[src/rtl/cmp_pkg.sv]
// Shared types for the glyph compare accelerator.
//   - cnt_w():   width needed to hold a count 0..n inclusive
//   - state_e:   bbox scanner FSM states
//   - result_t:  packed bounding-box result record
// The struct field widths follow the default W/H below. A scanner built with
// other W/H values must have these defaults updated to match.
package cmp_pkg;

  function automatic int cnt_w(input int n);
    return $clog2(n + 1);
  endfunction

  localparam int DEF_W  = 64;
  localparam int DEF_H  = 24;
  localparam int DEF_CW = cnt_w(DEF_W);
  localparam int DEF_RW = cnt_w(DEF_H);

  typedef enum logic [1:0] {
    IDLE,
    SCAN,
    ENCODE,
    DONE
  } state_e;

  typedef struct packed {
    logic [DEF_CW-1:0] lshift;
    logic [DEF_CW-1:0] rshift;
    logic [DEF_RW-1:0] ushift;
    logic [DEF_RW-1:0] dshift;
    logic              scale_h;
    logic              scale_v;
    logic              blank;
    logic              err;
  } result_t;

endpackage

[src/rtl/bbox_penc.sv]
// Leading/trailing zero counter over a W-bit vector.
//   vec : input vector, bit 0 = leftmost column
//   tz  : zeros counted upward from bit 0 (W when vec is all zero)
//   lz  : zeros counted downward from bit W-1 (W when vec is all zero)
module bbox_penc #(
  parameter  int W  = 64,
  localparam int CW = $clog2(W + 1)
) (
  input  logic [W-1:0]  vec,
  output logic [CW-1:0] tz,
  output logic [CW-1:0] lz
);

  // NOTE: every output of a combinational block gets a default before any
  // conditional assignment; otherwise synthesis infers a latch.
  always_comb begin
    tz = CW'(W);
    lz = CW'(W);
    // Scanning from the far end lets the last hit (the nearest set bit) win.
    for (int i = W - 1; i >= 0; i--) begin
      if (vec[i]) tz = CW'(i);
    end
    for (int i = 0; i < W; i++) begin
      if (vec[i]) lz = CW'(W - 1 - i);
    end
  end

endmodule

[src/rtl/glyph_bbox_scan.sv]
// Glyph bitmap bounding-box analyser.
// Accepts one W x H bitmap as a row stream, measures the empty margin on all
// four sides and reports shifts, 2x scale flags, blank and error flags.
//   clk, rst_n          : clock, synchronous active-low reset
//   start               : one-cycle pulse, aborts any bitmap and begins a new one
//   row_data/valid/last : row stream in; row_ready high while scanning
//   res_*               : result fields, stable while res_valid is high
//   res_valid/res_ready : result handshake
module glyph_bbox_scan
  import cmp_pkg::*;
#(
  parameter  int W         = DEF_W,
  parameter  int H         = DEF_H,
  parameter  int HSCALE_TH = 12,
  parameter  int VSCALE_TH = 12,
  localparam int CW        = cnt_w(W),
  localparam int RW        = cnt_w(H)
) (
  input  logic          clk,
  input  logic          rst_n,
  input  logic          start,
  input  logic [W-1:0]  row_data,
  input  logic          row_valid,
  input  logic          row_last,
  output logic          row_ready,
  output logic [CW-1:0] res_lshift,
  output logic [CW-1:0] res_rshift,
  output logic [RW-1:0] res_ushift,
  output logic [RW-1:0] res_dshift,
  output logic          res_scale_h,
  output logic          res_scale_v,
  output logic          res_blank,
  output logic          res_err,
  output logic          res_valid,
  input  logic          res_ready
);

  localparam logic [RW-1:0] ROW_ONE  = RW'(1);
  localparam logic [RW-1:0] ROW_LAST = RW'(H - 1);

  state_e        state_q, state_d;
  logic [W-1:0]  col_or_q, col_or_d;
  logic [RW-1:0] top_q, top_d;       // empty rows above the first inked row
  logic [RW-1:0] trail_q, trail_d;   // empty rows since the last inked row
  logic [RW-1:0] cnt_q, cnt_d;       // rows accepted so far
  logic          seen_q, seen_d;     // an inked row has been seen
  logic          err_q, err_d;       // row_last and H-th row disagreed
  result_t       res_q, res_d;

  logic [CW-1:0] tz, lz;
  logic          row_acc;
  logic          row_ink;
  logic [RW:0]   dshift_full;
  logic [RW:0]   vsum;
  logic [CW:0]   hsum;

  bbox_penc #(.W(W)) u_penc (
    .vec (col_or_q),
    .tz  (tz),
    .lz  (lz)
  );

  assign row_ready = (state_q == SCAN);
  // start takes priority over a row presented in the same cycle.
  assign row_acc   = row_valid && row_ready && !start;
  assign row_ink   = |row_data;

  // Rows never delivered after an early row_last count as empty bottom rows.
  assign dshift_full = {1'b0, trail_q} + (RW + 1)'(H) - {1'b0, cnt_q};
  assign vsum        = {1'b0, top_q} + dshift_full;
  assign hsum        = {1'b0, tz} + {1'b0, lz};

  always_comb begin
    state_d  = state_q;
    col_or_d = col_or_q;
    top_d    = top_q;
    trail_d  = trail_q;
    cnt_d    = cnt_q;
    seen_d   = seen_q;
    err_d    = err_q;
    res_d    = res_q;

    unique case (state_q)
      IDLE: ;
      SCAN: begin
        if (row_acc) begin
          col_or_d = col_or_q | row_data;
          if (!seen_q) begin
            if (row_ink) seen_d = 1'b1;
            else         top_d  = top_q + ROW_ONE;
          end
          trail_d = row_ink ? '0 : trail_q + ROW_ONE;
          cnt_d   = cnt_q + ROW_ONE;
          if (row_last || cnt_q == ROW_LAST) begin
            err_d   = row_last != (cnt_q == ROW_LAST);
            state_d = ENCODE;
          end
        end
      end
      ENCODE: begin
        res_d = '0;
        res_d.err = err_q;
        if (col_or_q == '0) begin
          res_d.blank = 1'b1;
        end else begin
          res_d.lshift  = tz;
          res_d.rshift  = lz;
          res_d.ushift  = top_q;
          res_d.dshift  = dshift_full[RW-1:0];
          res_d.scale_h = hsum >= (CW + 1)'(HSCALE_TH);
          res_d.scale_v = vsum >= (RW + 1)'(VSCALE_TH);
        end
        state_d = DONE;
      end
      DONE: begin
        if (res_ready) state_d = IDLE;
      end
      default: state_d = IDLE;
    endcase

    if (start) begin
      state_d  = SCAN;
      col_or_d = '0;
      top_d    = '0;
      trail_d  = '0;
      cnt_d    = '0;
      seen_d   = 1'b0;
      err_d    = 1'b0;
      res_d    = '0;
    end
  end

  // NOTE: sequential state uses non-blocking assignments only, and the reset
  // is sampled inside the clocked block, so it acts synchronously.
  always_ff @(posedge clk) begin
    if (!rst_n) begin
      state_q  <= IDLE;
      col_or_q <= '0;
      top_q    <= '0;
      trail_q  <= '0;
      cnt_q    <= '0;
      seen_q   <= 1'b0;
      err_q    <= 1'b0;
      res_q    <= '0;
    end else begin
      state_q  <= state_d;
      col_or_q <= col_or_d;
      top_q    <= top_d;
      trail_q  <= trail_d;
      cnt_q    <= cnt_d;
      seen_q   <= seen_d;
      err_q    <= err_d;
      res_q    <= res_d;
    end
  end

  assign res_valid   = (state_q == DONE);
  assign res_lshift  = res_q.lshift;
  assign res_rshift  = res_q.rshift;
  assign res_ushift  = res_q.ushift;
  assign res_dshift  = res_q.dshift;
  assign res_scale_h = res_q.scale_h;
  assign res_scale_v = res_q.scale_v;
  assign res_blank   = res_q.blank;
  assign res_err     = res_q.err;

endmodule

[config.mk]
export PLATFORM = ihp-sg13g2
export DESIGN_NAME = glyph_bbox_scan
export DESIGN_NICKNAME = d
export VERILOG_FILES = /design/src/rtl/cmp_pkg.sv /design/src/rtl/bbox_penc.sv /design/src/rtl/glyph_bbox_scan.sv
export SDC_FILE = /design/constraint.sdc
export NUM_CORES = 1
export LEC_CHECK = 0
export BUFFER_PORTS_ARGS = -buffer_cell sg13g2_buf_2
export CAP_MARGIN = 20
export CORE_ASPECT_RATIO = 0.8
export CORE_MARGIN = 22
export CORE_UTILIZATION = 52
export DETAILED_ROUTE_END_ITERATION = 16
export PLACE_DENSITY = 0.78
export SLEW_MARGIN = 5
export SYNTH_ARGS = -nofsm -noshare
export SYNTH_HDL_FRONTEND = slang
export SYNTH_SLANG_ARGS = --single-unit
[constraint.sdc]
create_clock -name clk -period 1.7 [get_ports clk]
set_clock_uncertainty 0.2 [all_clocks]
set_input_delay 0.085 -clock clk [delete_from_list [all_inputs] [get_ports clk]]
set_output_delay 0.085 -clock clk [all_outputs]
set_load 0.005 [all_outputs]
==> metrics.txt, run 1 <==
run status=finished with violations; failing checks=max-fanout violations, negative setup slack; pins over their fanout limit=1; DP Worst Slack=-0.0976 ns; fin worst setup slack=-0.0830 ns; vias in the first global route=7240; Num CTS Buffers=17; PortBufs=97; Top FF cell, synth=dfrbpq_1; initial antenna violation count=0; area grow syn2layout=47.5%; insertion delay to the later sink of the worst-skew pair=0.31 ns; Antenna Cells=0; CTS root buf=buf_8; GP Congestion=0.527; Synth Register Bits=109; proportion of layout cells with a drive suffix above 1=15.4%; row count=34; Clock transition at path regs=0.03 ns; First DRT Iteration DRCs=465; slowest stage cell, crit path=nand4_1; RSZ-0062 raised after global routing=yes; Synth area leaders=dfrbpq_1 (47%), a21oi_1 (9.3%), nor2_1 (8.8%), o21ai_1 (3.7%), nand2_1 (3.1%); CTS tree=done; crit path buf inv count=0; Unique masters post-synth=34; IO Pins=100; depth of the CTS H-tree=4; Num Clock Sinks=109; final std cells w/o fill=1273; HP Class=primary input to flip-flop; worst endpoint required time=1.69 ns; Mapped Area=11400 µm²; final hold violation count=0; gr usage total=11.1%; Yosys top cell area share=46.8%; max_slew headroom=85.9%; post-synthesis cell count=768; minimum clock period=1.78 ns; clk buf depth=2; die area=37000 µm²; Leak=404 nW; First-pass DRT Iterations=4; final period utilization=105%; Worst Setup End Kind=flip-flop; final wirelength=31200 µm; CP Data Arrival Time=1.77 ns; Initial Util=53.7%; Worst path max stage delay=0.20 ns; Die W=210 µm; Via Count=7244; setup violators final=5; most frequent cells in the layout=buf_1 (213), nor2_1 (132), buf_2 (118), a21oi_1 (115), tiehi (109); max-cap violations=0; Post-Syn Area per Cell=14.8 µm²; register area share after synthesis=46.8%; DR vias/cell=5.69; Core Region=21200 µm²; DRT antenna net count=0; total grt overflow=0; Tapcell Cnt=0; global-route wire length before repair=47700 µm; Crit path max-delay family=simple AND/OR/NAND/NOR gates; worst-path maximum fanout=3; Ys Warns=1; XOR/XNOR Fraction of Synth Area=3.57%; WHS=0.0179 ns; WS Path Type=flip-flop to flip-flop; CP dominant cell by count=a221oi_1; largest family of logic cells by synthesized area=simple AND/OR/NAND/NOR gates; DRC=0; fillers=879; crit path cell chain=or2_1 -> or3_1 -> nor3_1 -> a21oi_1 -> a221oi_1 -> nand4_1 -> a221oi_1 -> or4_1 -> a22oi_1; Slew Viols, Final=0; Nets=1342; WL/cell=24.5 µm; FMAX=561 MHz; CP startpoint kind=flip-flop; Compound-Gate Fraction of Synth Area=17.3%; multiplexer area fraction after synthesis=0%; largest net degree at the start of global routing=17; most common cell after layout, fill and taps aside=buf_1; pwr/cell area=374 nW/µm²; synthesized-area fraction occupied by and/or/nand/nor cells=27.2%; die height=176 µm; worst-margin pin slew=0.354 ns; dpl cells=1158; VDD IR max=9.58 mV; Synth area leader=dfrbpq_1; dpl hpwl=22500 µm
metrics by stage:
step	utilization, %	TNS (ns)	power, mW	instance area (µm²)
6_report	79.3	-0.127	6.28	16800
5_1_grt	79.3	-1.21	6.46	16800
4_1_cts	77.3	-0.0639	6.25	16400
3_5_place_dp	67.8	-0.789	3.99	14400
3_3_place_gp	67.8	-0.223	3.98	14400
2_1_floorplan	-	0	3.78	12200
timing repair:
item / in CTS / in global routing
setup buffers: 5 / 27
hold buffers: 70 / 3
pin swaps: 20 / 50
endpoints found under the hold margin: 79 / 3
gates resized for setup: 13 / 59
endpoints found under the setup margin: 12 / 26
synth_stat cells (2+ instances only):
master,count
buf_2,2
nor2_2,2
nand2b_1,15
nor3_1,22
nor2b_1,13
a21o_1,7
a21oi_1,117
nor4_2,5
nor2_1,138
or3_1,5
a221oi_1,17
nand3_1,10
or4_1,14
xnor2_1,18
nand2_1,48
or2_1,20
a22oi_1,14
buf_4,3
nand4_1,10
xor2_1,10
dfrbpq_1,109
buf_8,3
nor4_1,29
inv_1,39
o21ai_1,47
buf_1,30
and2_1,12
nand3b_1,3
layout make-up:
cell class / instances / area, µm² / area share, %
timing repair buffer: 414 / 3990 / 23.7
tie: 111 / 806 / 4.79
sequential: 109 / 5360 / 31.9
clock inverter: 3 / 16.3 / 0.0971
inverter: 39 / 212 / 1.26
clock buffer: 17 / 749 / 4.46
multi-input combinational: 580 / 5680 / 33.8
worst register-to-register path: cells and delay by family (launching register included):
family,cells,stage delay (ns)
AOI/OAI and AO/OA,4,0.50
and+or+nand+nor,5,0.80
DFF,1,0.19
logic make-up (layout without fill, tap and decap cells):
family                 count (synthesis)  count (layout)
flip-flops                           109             109
XOR/XNOR                              28              28
buffers and inverters                 77             473
AO/OA/AOI/OAI                        202             202
AND/OR/NAND/NOR                      350             350
other                                  2             111
where the power goes:
group	total, mW	internal [mW]	switching, mW
logic	0.610	0.301	0.309
clock network	2.16	1.41	0.748
registers	3.51	3.50	0.0115
layer usage:
layer	vias to the layer above	share of wire [%]	wire [µm]	track usage (%)
Metal5	-	0.054	17	0
Metal1	3658	-	-	-
Metal4	4	5.6	1740	0.620
Metal3	298	44	13700	17.6
Metal2	3284	51	15800	27.4
final timing paths:
path / start / end / slack, ns / cells after the start
worst max-delay path: col_or_q[38]$_SDFFE_PP0P_ / res_scale_h$_SDFFE_PP0P_ / -0.08 / 9
worst min-delay path: row_data[54] / col_or_q[54]$_SDFFE_PP0P_ / 0.02 / 4
worst max register to register: col_or_q[38]$_SDFFE_PP0P_ / res_scale_h$_SDFFE_PP0P_ / -0.08 / 9
worst min register to register: res_rshift[4]$_SDFFE_PP0P_ / res_rshift[4]$_SDFFE_PP0P_ / 0.09 / 2
state kept, by name, summed over array words and instances (netlist names):
name,flops
err_q,1
state_q,2
top_q,5
res_ushift,5
col_or_q,64
seen_q,1
res_scale_h,1
res_blank,1
res_scale_v,1
res_dshift,5
res_lshift,6
cnt_q,5
res_err,1
trail_q,5
res_rshift,6
No activity file was read; power rests on OpenSTA's default activity.
==> run 2, diff against run 1 <==
--- a/config.mk
+++ b/config.mk
@@ -8,10 +8,11 @@
 export BUFFER_PORTS_ARGS = -buffer_cell sg13g2_buf_2
 export CAP_MARGIN = 20
 export CORE_ASPECT_RATIO = 0.8
-export CORE_MARGIN = 22
-export CORE_UTILIZATION = 52
+export CORE_MARGIN = 20
+export CORE_UTILIZATION = 60
 export DETAILED_ROUTE_END_ITERATION = 16
-export PLACE_DENSITY = 0.78
+export PLACE_DENSITY = 0.85
+export SKIP_CTS_REPAIR_TIMING = 1
 export SLEW_MARGIN = 5
 export SYNTH_ARGS = -nofsm -noshare
 export SYNTH_HDL_FRONTEND = slang
==> constraint.sdc (replaced) <==
create_clock -name clk -period 2.27 [get_ports clk]
set_clock_uncertainty 0.2 [all_clocks]
set_input_delay 0.1135 -clock clk [delete_from_list [all_inputs] [get_ports clk]]
set_output_delay 0.1135 -clock clk [all_outputs]
set_load 0.005 [all_outputs]
==> metrics.txt, run 2 (same netlist as run 1, synthesis figures left out) <==
run status=finished with violations (unchanged); failing checks=max-fanout violations (was max-fanout violations, negative setup slack); WHS=0.0595 ns (was 0.0179 ns); post-route cell area=15000 µm² (was 16800 µm²); Placed Area=13100 µm² (was 14400 µm²); area grow syn2layout=31.4% (was 47.5%); depth of the CTS H-tree=4 (unchanged); Leak=311 nW (was 404 nW); CP startpoint kind=primary input (was flip-flop); total grt overflow=0 (unchanged); largest net degree at the start of global routing=17 (unchanged); gr usage total=11.1% (about the same); pwr/cell area=308 nW/µm² (was 374 nW/µm²); global-route wire length before repair=40400 µm (was 47700 µm); GRT Max-Usage Layer=Metal2 (unchanged); Core Region=18000 µm² (was 21200 µm²); final wirelength=28400 µm (was 31200 µm); CTS tree=done (unchanged); HP Class=primary input to flip-flop (unchanged); DRC=0 (unchanged); Num Clock Sinks=109 (unchanged); initial antenna violation count=0 (unchanged); Nets=1141 (was 1342); max-cap violations=0 (unchanged); max reg flops=64 (unchanged); setup violators final=0 (was 5); cells on worst reg2reg path=8 (was 9); final period utilization=95.6%; Worst Setup End Kind=flip-flop (unchanged); row count=31 (was 34); Tapcell Cnt=0 (unchanged); Via Count=6738 (was 7244); Die W=194 µm (was 210 µm); WL/cell=26.5 µm (was 24.5 µm); hold depth=6 (was 4); GP Congestion=0.530 (was 0.527); DR vias/cell=6.29 (was 5.69); Reg with most FFs=col_or_q (unchanged); most frequent cells in the layout=nor2_1 (138), a21oi_1 (117), dfrbpq_1 (109), tiehi (109), buf_2 (99) (was buf_1 (213), nor2_1 (132), buf_2 (118), a21oi_1 (115), tiehi (109)); max_slew headroom=79.4% (was 85.9%); DRT antenna net count=0 (unchanged); dpl hpwl=21000 µm (was 22500 µm); pins over their fanout limit=1 (unchanged); IO Pins=100 (unchanged); dpl cells=981 (was 1158); First DRT Iteration DRCs=441 (was 465); CP Data Arrival Time=2.14 ns (was 1.77 ns); most common cell after layout, fill and taps aside=nor2_1 (was buf_1); Final TNS setup=0 ns (was -0.127 ns); Initial Util=63.3% (was 53.7%); die height=163 µm (was 176 µm); Clock transition at path regs=0.03 ns (about the same); worst endpoint required time=2.24 ns (was 1.69 ns); final hold violation count=0 (unchanged); Antenna Cells=0 (unchanged); Metal4 GRT Util=0.0847% (was 0.620%); insertion delay to the later sink of the worst-skew pair=0.30 ns (was 0.31 ns); worst-margin pin slew=0.517 ns (was 0.354 ns); vias in the first global route=6214 (was 7240); worst-path maximum fanout=5 (was 3); final std cells w/o fill=1072 (was 1273); Global Route Metal3 Usage=18.9% (was 17.6%); Metal2 Use GR=26.2% (was 27.4%); die area=31700 µm² (was 37000 µm²); clk buf depth=2 (unchanged); Num CTS Buffers=17 (unchanged); VDD IR max=3.77 mV (was 9.58 mV); minimum clock period=2.17 ns; Slew Viols, Final=0 (unchanged); First-pass DRT Iterations=5 (was 4); WS Path Type=primary input to flip-flop (was flip-flop to flip-flop); proportion of layout cells with a drive suffix above 1=11.8% (was 15.4%); PortBufs=97 (unchanged); FMAX=461 MHz; CTS root buf=buf_8 (unchanged)
run 2: cell count changes in the layout (fill, tap and decap cells not counted), sizes merged:
cell / before / now
buf: 358 / 159
dlygate4sd2: 8 / 0
dlygate4sd3: 65 / 71
run 2: worst max-delay path, cell delays in order:
cell	delay [ns]
dlygate4sd3_1	0.36
buf_2	0.08
nor4_1	0.31
nand4_1	0.20
nor4_2	0.33
nand4_1	0.23
or2_1	0.18
nor2_2	0.07
nand2_1	0.07
xor2_1	0.11
nor2_1	0.08
run 2: worst paths after layout:
check | startpoint | end | slack [ns]
worst max register to register | state_q[0]$_SDFFE_PN0P_ | col_or_q[63]$_SDFFE_PP0P_ | 0.13
worst min register to register | res_lshift[3]$_SDFFE_PP0P_ | res_lshift[3]$_SDFFE_PP0P_ | 0.10
worst min-delay path | row_data[29] | trail_q[0]$_SDFFE_PP0P_ | 0.06
worst max-delay path | row_data[22] | top_q[4]$_SDFFE_PP0P_ | 0.1
run 2: power by group:
part	switching, mW	internal (mW)
registers	0.0138	2.62
logic	0.196	0.178
clock network	0.552	1.06
run 2: final cells by class:
type	instances	area, µm²
timing repair buffer	213	2370
inverter	39	212
sequential	109	5340
clock inverter	3	16.3
tie	111	806
clock buffer	17	749
multi-input combinational	580	5480
fill	626	3020
run 2: metal layers:
layer	part of all wire, %	wire, µm
Metal2	48	13700
Metal3	44	12400
Metal4	7.2	2030
Metal5	0.68	192
run 2: stage by stage:
step                      util, %  power [mW]  worst slack [ns]
after floorplan                 -        2.83             0.585
after global placement       72.5        2.93             0.116
after detailed placement     72.5        2.94            0.0902
after CTS                    76.8        4.53             0.236
after global routing         83.2        4.73           -0.0323
final                        83.2        4.62            0.0999
==> run 3, diff against run 2 <==
--- a/config.mk
+++ b/config.mk
@@ -10,6 +10,7 @@
 export CORE_ASPECT_RATIO = 0.8
 export CORE_MARGIN = 20
 export CORE_UTILIZATION = 60
+export CTS_BUF_LIST = sg13g2_buf_4 sg13g2_buf_8
 export DETAILED_ROUTE_END_ITERATION = 16
 export PLACE_DENSITY = 0.85
 export SKIP_CTS_REPAIR_TIMING = 1
==> metrics.txt, run 3 (same netlist as run 1, synthesis figures left out) <==
CP dominant cell by count=nand4_1 (unchanged); proportion of layout cells with a drive suffix above 1=11.8% (about the same); Tapcell Cnt=0 (unchanged); final hold violation count=0 (unchanged); FMAX=466 MHz (was 461 MHz); Num CTS Buffers=17 (unchanged); DRC=0 (unchanged); RR Endpoint=col_or_q[63]$_SDFFE_PP0P_ (unchanged); initial antenna violation count=0 (unchanged); VDD IR max=2.52 mV (was 3.77 mV); max_slew headroom=80.3% (was 79.4%); row count=31 (unchanged); depth of the CTS H-tree=4 (unchanged); worst-path maximum fanout=5 (unchanged); total grt overflow=0 (unchanged); setup violators final=0 (unchanged); largest net degree at the start of global routing=17 (unchanged); DR WL Metal4=1460 µm (was 2030 µm); PortBufs=97 (unchanged); cells on worst reg2reg path=8 (unchanged); Metal2 WL=13600 µm (was 13700 µm); Worst Setup End Kind=flip-flop (unchanged); die height=163 µm (unchanged); most common cell after layout, fill and taps aside=nor2_1 (unchanged); global-route wire length before repair=39700 µm (was 40400 µm); Core Region=18000 µm² (unchanged); reg2reg setup slack=0.18 ns (was 0.13 ns); Reg with most FFs=col_or_q (unchanged); slowest stage cell, crit path=dlygate4sd3_1 (unchanged); WS Path Type=primary input to flip-flop (unchanged); DR vias/cell=6.17 (was 6.29); CTS tree=done (unchanged); vias in the first global route=6173 (was 6214); Slew Viols, Final=0 (unchanged); final period utilization=94.5% (was 95.6%); Die W=194 µm (unchanged); GP Congestion=0.530 (unchanged); CP Data Arrival Time=2.05 ns (was 2.14 ns); worst endpoint required time=2.17 ns (was 2.24 ns); area occupied by multi-input gates=5480 µm² (unchanged); sequential cell area=5340 µm² (unchanged); max reg flops=64 (unchanged); IO Pins=100 (unchanged); pwr/cell area=275 nW/µm² (was 308 nW/µm²); Final TNS setup=0 ns (unchanged); Initial Util=63.3% (unchanged); worst-margin pin slew=0.493 ns (was 0.517 ns); DRT antenna net count=0 (unchanged); run status=finished with violations (unchanged); pins over their fanout limit=1 (unchanged); Metal3 wire length=12500 µm (was 12400 µm); Nets=1139 (was 1141); failing checks=max-fanout violations (unchanged); area grow syn2layout=28.0% (was 31.4%); First DRT Iteration DRCs=452 (was 441); minimum clock period=2.15 ns (was 2.17 ns); Worst path max stage delay=0.36 ns (about the same); insertion delay to the later sink of the worst-skew pair=0.24 ns (was 0.30 ns); final wirelength=27600 µm (was 28400 µm); Via Count=6598 (was 6738); Crit. Startpoint=row_data[12] (was row_data[22]); clk buf depth=2 (unchanged); CTS root buf=buf_8 (unchanged); DP Worst Slack=0.0902 ns (unchanged); WL/cell=25.8 µm (was 26.5 µm); Leak=317 nW (was 311 nW); Clock transition at path regs=0.03 ns (about the same); most frequent cells in the layout=nor2_1 (138), a21oi_1 (117), dfrbpq_1 (109), tiehi (109), buf_2 (99) (unchanged); Num Clock Sinks=109 (unchanged); gr usage total=10.9% (was 11.1%); fillers=685 (was 626); HP Class=primary input to flip-flop (unchanged); crit path cell chain=dlygate4sd3_1 -> buf_2 -> nor4_1 -> nand4_1 -> nor4_2 -> nand4_1 -> or2_1 -> nor2_2 -> nand2_1 -> xor2_1 -> nor2_1 (unchanged); die area=31700 µm² (unchanged); CP startpoint kind=primary input (unchanged); Worst R2R Start=state_q[0]$_SDFFE_PN0P_ (unchanged); dpl hpwl=21000 µm (unchanged); First-pass DRT Iterations=4 (was 5); max-cap violations=0 (unchanged); Antenna Cells=0 (unchanged); Worst setup endpoint=top_q[4]$_SDFFE_PP0P_ (unchanged); fin worst setup slack=0.124 ns (was 0.0999 ns)
run 3: final cells by class:
cell class / count / area share [%]
clock buffers: 17 / 2.75
clock inverters: 3 / 0.112
inverters: 39 / 1.45
multi-input cells: 580 / 37.6
flip-flops and latches: 109 / 36.6
tie cells: 111 / 5.52
repair buffers: 211 / 16.0
run 3: power breakdown:
group          internal, mW  total (mW)  switching, mW
Combinational         0.177       0.370          0.194
Clock                 0.551        1.02          0.465
Sequential             2.62        2.63         0.0138
Total                  3.34        4.02          0.673
run 3: metrics by stage:
step	cell area [µm²]	cells	total power [mW]	hold WS, ns	utilization, %
floorplan	12200	877	2.83	-0.00189	-
global placement	13100	981	2.93	0.0717	72.5
detailed placement	13100	981	2.94	0.0743	72.5
CTS	13500	1001	3.93	-0.179	74.8
global route	14600	1070	4.12	0.0205	81.1
finish	14600	1070	4.02	0.0191	81.1
run 3: routing by layer:
| metal | GRT usage, % | share of wire (%) | vias up |
|---|---|---|---|
| Metal1 | - | - | 3256 |
| Metal2 | 25.3 | 49 | 3037 |
| Metal3 | 18.7 | 45 | 292 |
| Metal4 | 0.226 | 5.3 | 13 |
| Metal5 | 0 | 0.30 | - |
run 3: worst max-delay path, delay by kind of cell:
kind          cells  cell delay (ns)
xor+xnor          1             0.11
buf+inv           2             0.45
simple gates      8             1.36
run 3: worst min-delay path by stage:
stage / start / to / slack [ns] / cells past startpoint
floorplan: rst_n / state_q[0]$_SDFFE_PN0P_ / -0.002 / 2
global placement: res_ready / state_q[1]$_SDFFE_PP0P_ / 0.07 / 2
detailed placement: res_ready / state_q[1]$_SDFFE_PP0P_ / 0.07 / 2
CTS: res_ready / state_q[1]$_SDFFE_PP0P_ / -0.18 / 2
global route: row_valid / seen_q$_SDFFE_PP0P_ / 0.02 / 4
finish: row_valid / seen_q$_SDFFE_PP0P_ / 0.02 / 4
